## src/rtl/decode_stage.sv

```systemverilog
// decode_stage
//   Instruction decode stage sitting in front of the 16 x 32-bit register file.
//   Splits the instruction into fields, drives the register-file read
//   addresses, and captures the read data plus decoded controls into a
//   one-entry ID/EX register. A busy bit per register (set on accept of a
//   writing instruction, cleared by writeback) holds back any instruction
//   whose sources or destination still have a write in flight.
//
// Ports
//   clk, reset            clock (rising edge), async active-high reset
//   in_valid / in_ready   instruction handshake
//   instr                 [31:28] op, [27:24] rd, [23:20] rs1, [19:16] rs2, [15:0] imm16
//   readReg1/readReg2     register-file read addresses (rs1 / rs2)
//   readData1/readData2   register-file read data, same cycle
//   wb_valid, wb_reg      writeback commit, clears the register's busy bit
//   flush                 discard the ID/EX entry
//   out_valid / out_ready ID/EX handshake
//   out_op, out_rd, out_a, out_b, out_imm, out_reg_write, out_mem_read,
//   out_mem_write, out_illegal   captured decode results
module decode_stage #(
    parameter int DATA_W = 32,
    parameter int REG_AW = 4
) (
    input  logic              clk,
    input  logic              reset,
    input  logic              in_valid,
    output logic              in_ready,
    input  logic [DATA_W-1:0] instr,
    output logic [REG_AW-1:0] readReg1,
    output logic [REG_AW-1:0] readReg2,
    input  logic [DATA_W-1:0] readData1,
    input  logic [DATA_W-1:0] readData2,
    input  logic              wb_valid,
    input  logic [REG_AW-1:0] wb_reg,
    input  logic              flush,
    output logic              out_valid,
    input  logic              out_ready,
    output logic [3:0]        out_op,
    output logic [REG_AW-1:0] out_rd,
    output logic [DATA_W-1:0] out_a,
    output logic [DATA_W-1:0] out_b,
    output logic [DATA_W-1:0] out_imm,
    output logic              out_reg_write,
    output logic              out_mem_read,
    output logic              out_mem_write,
    output logic              out_illegal
);

    localparam int NREGS = 1 << REG_AW;

    logic [3:0]        opcode;
    logic [REG_AW-1:0] rd;
    logic [REG_AW-1:0] rs1;
    logic [REG_AW-1:0] rs2;
    logic [15:0]       imm16;
    logic [DATA_W-1:0] immExt;

    logic useRs1, useRs2, writesRd, memRead, memWrite, illegal;
    logic stall, accept;

    logic [NREGS-1:0] busy;
    logic [NREGS-1:0] busyNext;

    assign opcode = instr[31:28];
    assign rd     = instr[24 +: REG_AW];
    assign rs1    = instr[20 +: REG_AW];
    assign rs2    = instr[16 +: REG_AW];
    assign imm16  = instr[15:0];
    assign immExt = {{(DATA_W-16){imm16[15]}}, imm16};

    assign readReg1 = rs1;
    assign readReg2 = rs2;

    always_comb begin
        useRs1   = 1'b0;
        useRs2   = 1'b0;
        writesRd = 1'b0;
        memRead  = 1'b0;
        memWrite = 1'b0;
        illegal  = 1'b0;
        case (opcode)
            4'd0: ;
            4'd1, 4'd2, 4'd3, 4'd4, 4'd5: begin
                useRs1   = 1'b1;
                useRs2   = 1'b1;
                writesRd = 1'b1;
            end
            4'd6: begin
                useRs1   = 1'b1;
                writesRd = 1'b1;
            end
            4'd7: begin
                useRs1   = 1'b1;
                writesRd = 1'b1;
                memRead  = 1'b1;
            end
            4'd8: begin
                useRs1   = 1'b1;
                useRs2   = 1'b1;
                memWrite = 1'b1;
            end
            4'd9: begin
                useRs1 = 1'b1;
                useRs2 = 1'b1;
            end
            4'd10: writesRd = 1'b1;
            default: illegal = 1'b1;
        endcase
    end

    // Registered busy only: a writeback clearing a register this cycle does
    // not release a waiting instruction until the next cycle.
    assign stall = in_valid & ((useRs1 & busy[rs1]) |
                               (useRs2 & busy[rs2]) |
                               (writesRd & busy[rd]));

    assign in_ready = ~stall & (~out_valid | out_ready) & ~flush;
    assign accept   = in_valid & in_ready;

    // Ordering gives set priority over any clear of the same register.
    always_comb begin
        busyNext = busy;
        if (wb_valid)
            busyNext[wb_reg] = 1'b0;
        if (flush && out_valid && out_reg_write)
            busyNext[out_rd] = 1'b0;
        if (accept && writesRd)
            busyNext[rd] = 1'b1;
    end

    always_ff @(posedge clk or posedge reset) begin
        if (reset)
            busy <= '0;
        else
            busy <= busyNext;
    end

    always_ff @(posedge clk or posedge reset) begin
        if (reset) begin
            out_valid     <= 1'b0;
            out_op        <= '0;
            out_rd        <= '0;
            out_a         <= '0;
            out_b         <= '0;
            out_imm       <= '0;
            out_reg_write <= 1'b0;
            out_mem_read  <= 1'b0;
            out_mem_write <= 1'b0;
            out_illegal   <= 1'b0;
        end else if (flush) begin
            out_valid <= 1'b0;
        end else if (accept) begin
            out_valid     <= 1'b1;
            out_op        <= opcode;
            out_rd        <= rd;
            out_a         <= readData1;
            out_b         <= readData2;
            out_imm       <= immExt;
            out_reg_write <= writesRd;
            out_mem_read  <= memRead;
            out_mem_write <= memWrite;
            out_illegal   <= illegal;
        end else if (out_ready) begin
            out_valid <= 1'b0;
        end
    end

endmodule

```

## config.mk

```make
export PLATFORM = asap7
export DESIGN_NAME = decode_stage
export DESIGN_NICKNAME = d
export VERILOG_FILES = /design/src/rtl/decode_stage.sv
export SDC_FILE = /design/constraint.sdc
export NUM_CORES = 1
export LEC_CHECK = 0
export ABC_AREA = 1
export BUFFER_PORTS_ARGS = -buffer_cell BUFx4_ASAP7_75t_R
export CAP_MARGIN = 30
export CORE_UTILIZATION = 45
export CORNER = TC
export CTS_BUF_LIST = BUFx16f_ASAP7_75t_R
export DETAILED_ROUTE_END_ITERATION = 7
export PLACE_DENSITY = 0.8
export SLEW_MARGIN = 10
export SYNTH_ARGS = -nofsm -noshare
export SYNTH_HDL_FRONTEND = slang
export SYNTH_SLANG_ARGS = --single-unit
export TNS_END_PERCENT = 10
```

## constraint.sdc

```tcl
# times in ps, capacitances in fF
create_clock -name clk -period 280 [get_ports clk]
set_input_delay 28 -clock clk [delete_from_list [all_inputs] [get_ports clk]]
set_output_delay 28 -clock clk [all_outputs]
set_load 5 [all_outputs]
```

* Word level (Yosys, flattened, before mapping)
Index checks and enable logic that the tools add are counted.
Storage, ports and cells: input port bits 106, word-level logic and storage cells 84, register bits 109, output and inout bits 118
Cells by class: equal/unequal tests 10, reductions and logical operators 13, magnitude comparators 8, muxes and demuxes 24, bitwise gates (word level) 18
Operators with widths (number):
- 16-bit two-way mux | 3
- 16-bit bitwise AND | 2
- 16-bit inverter | 2
- 4-bit by 5-bit less-than comparator with 1-bit output, second input constant | 5
- 4-bit by 3-bit == test with 1-bit output, second input constant | 4
- 16-bit bitwise OR | 1
- 1-bit two-way mux | 15
- 1-bit binary-select mux with 4-bit select | 3
- 1-bit demux with 4-bit select | 3
- 4-bit == test, second input constant | 3
- 4-bit by 1-bit >= comparator with 1-bit output, second input constant | 3
- 11-bit OR reduction | 1
- 9-bit OR reduction | 1
- 4-bit by 2-bit == test with 1-bit output, second input constant | 2
- 8-bit OR reduction | 1
- 1-bit bitwise AND | 7
- 7-bit OR reduction | 1
- 1-bit logical AND | 6
- 4-bit by 1-bit == test with 1-bit output, second input constant | 1
- 4-bit logical NOT | 1
- 1-bit inverter | 3
- 1-bit bitwise OR | 3
- 3-bit nonzero test | 1
- 2-bit AND reduction | 1

* Logic depth before layout (Yosys ltp)
depth after elaboration 13, gate-level depth with buffers 14, depth with buffers taken out 11

* Worst setup path after synthesis
Ideal clock, no wire load.
kind reg-to-reg, start register busy[14], end register out_rd[2], library setup time 28.6 ps, path slack -27.2 ps, stages on the path, launching flop included 11, period minus slack after synthesis 307.2 ps, required time 251.4 ps, path buffers 2, arrival time 278.6 ps, cells stage by stage DFFASRHQNx1 > OR2x2 > AOI21x1 > OAI21x1 > NAND2x1 > OAI21x1 > NAND3x2 > NOR3x2 > BUFx6f > BUFx3 > OAI21x1
On the way: longest elaborated chain between the ends 11, elaborated cells on any way between the ends 17, classes of those cells mux (6); bitwise (10); reduce/logical (1)
RTL lines:
- start: declaration | line 61 | logic [NREGS-1:0] busy;
- start signal: assignment | line 135 | busy <= busyNext;
- 1-bit binary-select mux with 4-bit select, on equally long branches | line 113, 114
- 1-bit two-way mux, on equally long branches | line 113, 114
- 1-bit bitwise AND, on equally long branches | line 113, 114
- 1-bit bitwise OR | line 113 | assign stall = in_valid & ((useRs1 & busy[rs1]) |
- 1-bit bitwise OR * | line 114 | (useRs2 & busy[rs2]) |
- 1-bit bitwise AND * | line 113
- 1-bit inverter * | line 117 | assign in_ready = ~stall & (~out_valid | out_ready) & ~flush;
- 1-bit bitwise AND * (2 in series) | line 117
- 1-bit bitwise AND * | line 118 | assign accept = in_valid & in_ready;
- 2-bit AND reduction (no source line) *
- end signal: assignment | line 155 | out_rd <= rd;
- end: declaration | line 39 | output logic [REG_AW-1:0] out_rd,
Every way passes the cells marked *; elsewhere a longest branch is shown, timed or not. The select of a mux whose other input is x is not followed. A chain may end at the register's enable or synchronous reset.

* Final worst setup path
start register busy[15], end register out_b[29]
On the way: longest elaborated chain between the ends 11, elaborated cells on any way between the ends 17, classes of those cells mux (6); bitwise (10); reduce/logical (1)
RTL lines:
- 1-bit binary-select mux with 4-bit select, on equally long branches | line 113, 114
- 1-bit two-way mux, on equally long branches | line 113, 114
- 1-bit bitwise AND, on equally long branches | line 113, 114
- 1-bit bitwise OR | line 113
- 1-bit bitwise OR * | line 114
- 1-bit bitwise AND * | line 113
- 1-bit inverter * | line 117
- 1-bit bitwise AND * (2 in series) | line 117
- 1-bit bitwise AND * | line 118
- 2-bit AND reduction (no source line) *
- end signal: assignment | line 157 | out_b <= readData2;
- end: declaration | line 41 | output logic [DATA_W-1:0] out_b,
Marked as above.

==> flow_summary_export.csv <==
group,metric,value,unit
status,status,"finished with violations",
status,violations,"negative hold slack, negative setup slack",
setup_path,setup.worst_path.end_class,"register",
finish,regArea,41.3,µm²
sta,layout_setup_ws,-48.3,ps
setup_path,crit_slowest_cell,"DFFASRHQNx1",
clock_network,insertion_delay,50,ps
sta,worst_pin_slew,94.7,ps
placed_design,port_buffers,223,
placed_design,dpl.hpwl,1.73,mm
floorplanning,fp.dieW,16.5,µm
finish,num_antenna_cells,0,
yosys,synth_commonest_cells,"OAI21x1, INVx1, DFFASRHQNx1, NAND2x1, AND3x1",
yosys,yosys.cell_count.top_type,"OAI21x1",
route,first_pass_iters,4,
setup_path,path_max_fanout,16,
clock_network,cts-buffers-inserted,9,
setup_path,ff2ff_path_depth,12,
yosys,yosysWarnings,1,
power,total_power,2.43,mW
yosys,synth_seq_area_share,0.438,
global_route,grt_max_degree,36,
setup_path,arrival,371,ps
yosys,synth_area,94.2,µm²
route,drtIter0Drc,110,
yosys,yosys.area.top_type,"DFFASRHQNx1",
yosys,synthTopCellsByArea,"DFFASRHQNx1, OAI21x1, NAND2x1, INVx1, NAND2x2",
yosys,syn_inst,686,
clock_network,cts_tree,"done",
route,m3WireLength,963,µm
sta,relSlewSlack,0.704,
finish,syn_to_final_growth,41.9,%
finish,multi_input_area,41.4,µm²
setup_path,crit_required,323,ps
yosys,synth_ff_type,"DFFASRHQNx1",
floorplanning,initial_core_util,0.457,
route,drc,0,
route,wl_m2,704,µm
yosys,post_synth_num_cell_types,28,
global_route,grt_pass1_vias,6759,
sta,clock_skew,4.83,ps
floorplanning,core.rowCount,53,
floorplanning,core-area,206,µm²
sta,final-max-slew-violation-count,0,
power,peakVddDrop,5.61,mV
global_route,grt_use_total,0.0971,
power,power_leakage,107,nW
sta,fin_setup_tns,-4888,ps
clock_network,cts.path.max_buffers,2,
finish,drive_above_1_share,0.368,
sta,finalCriticalPeriod,328,ps
placed_design,gp_congestion,0.582,
route,routed_wl,2.10,mm
sta,hold_ws,-1.34,ps
setup_path,start_kind,"register",
yosys,async_flop_share,1.00,
setup_path,crit_family,"simple AND/OR/NAND/NOR gates",
setup_path,path_class,"reg2reg",
setup_path,critical_path.max_stage_delay,75,ps
sta,setup_viol,110,
clock_network,postCtsHoldBufs,0,
floorplanning,die_h,16.5,µm
setup_path,crit_chain,"AND2x2, AOI211x1, NOR2x1, NOR2x1, OAI21x1, NAND3x2, BUFx6f, NOR3x2, BUFx3, BUFx12f, NAND2x1, OAI21x1",
sta,fmax,3.05,GHz
route,avgRoutedWirePerCell,1.81,µm
clock_network,cts_max_level,3,
clock_network,clock-sinks,109,
sta,hold_viol_final,5,
min_path,hold_path.class,"in2async",
global_route,overflow,0,
finish,final_nets,1155,
run,drv_cap,0,
route,num_vias,6910,
route,drtAntennaViolNets,0,
route,m4WireLength,318,µm
sta,finalCritPeriodShare,1.17,
sta,grt_setup_unrepaired,"true",
power,p_per_area,18200,nW/µm²
setup_path,worst-path-buf-inv,3,
setup_path,worst-path-stages,12,
global_route,grt_pass1_wl,3.36,mm
finish,fillers,1022,
floorplanning,die_area,271,µm²
route,vias_per_cell,5.96,
clock_network,path_clk_slew,19,ps
floorplanning,ios,224,
yosys,synth_top_area_share,0.438,
yosys,ys_ff_latch,109,
clock_network,cts-root-buf,"BUFx16f",
yosys,avgSynthCellArea,0.137,µm²
-- registers in the layout, indices dropped and copies added (netlist names) --
register / count
out_a: 32
out_b: 32
out_illegal: 1
out_imm: 16
out_op: 4
out_mem_read: 1
busy: 16
out_mem_write: 1
out_reg_write: 1
out_rd: 4
out_valid: 1
-- final timing paths --
check / from / endpoint / slack, ps
max: busy[15]$_DFF_PP0_ / out_b[29]$_DFFE_PP0P_ / -48
max in group asynchronous: reset / out_b[26]$_DFFE_PP0P_ / 190
max reg2reg: busy[15]$_DFF_PP0_ / out_b[29]$_DFFE_PP0P_ / -48
min in group clk: readData2[0] / out_b[0]$_DFFE_PP0P_ / 2
min: reset / out_imm[13]$_DFFE_PP0P_ / -1
min reg2reg: out_a[26]$_DFFE_PP0P_ / out_a[26]$_DFFE_PP0P_ / 55
-- cell usage in the layout (no fill, tap or decap), types with 19 or more instances in the layout --
cell type	Yosys	layout
AND3x1	40	40
BUFx3	10	50
BUFx4	0	222
DFFASRHQNx1	109	109
INVx1	130	124
NAND2x1	101	92
NAND2x2	31	40
NOR2x1	19	19
OAI21x1	135	135
TIEHIx1	1	109
-- where the power goes --
group          internal, mW  switching [mW]  total (mW)
combinational         0.509           0.656        1.16
clock                 0.245           0.216       0.461
sequential            0.660           0.146       0.806
-- layout make-up --
cell class / count / share of cell area
clock buffer: 9 / 0.0216
clock inverter: 7 / 0.0146
inverter: 133 / 0.0447
multi-input combinational: 387 / 0.310
sequential: 109 / 0.309
tap: 106 / 0.0231
tie: 109 / 0.0357
timing repair buffer: 300 / 0.242
-- kinds of logic (layout without fill, tap and decap cells) --
| kind of cell | Yosys count | in the layout | share of synthesized area |
|---|---|---|---|
| AO/OA/AOI/OAI | 155 | 155 | 0.193 |
| AND/OR/NAND/NOR | 232 | 232 | 0.240 |
| flip-flops | 109 | 109 | 0.438 |
| buffers and inverters | 189 | 449 | 0.127 |
| other | 1 | 109 | 0.000464 |
-- routing by layer --
layer,global-route usage,vias to the layer above,part of all wire
M1,-,2714,-
M2,0.210,3631,0.34
M3,0.181,454,0.46
M4,0.0564,111,0.15
M5,0.0339,0,0.054
M6,0,0,0
M7,0,-,0
-- through the flow --
step	worst slack (ps)	area, µm²	instances	utilization	hold WS, ps
2_1_floorplan	-27.2	99.0	794	-	32.4
3_3_place_gp	-46.7	126	1138	0.611	55.9
3_5_place_dp	-48.7	126	1138	0.611	56.4
4_1_cts	-47.1	132	1158	0.640	0.441
5_1_grt	-64.3	134	1160	0.648	0.574
6_report	-48.3	134	1160	0.648	-1.34
-- repair_timing --
item,in CTS,in global routing
setup endpoints to repair,110,110
pin swaps,4,0
setup buffers,3,0
gates cloned,1,2
gates resized for setup,15,23
No activity file was read; power rests on OpenSTA's default activity.
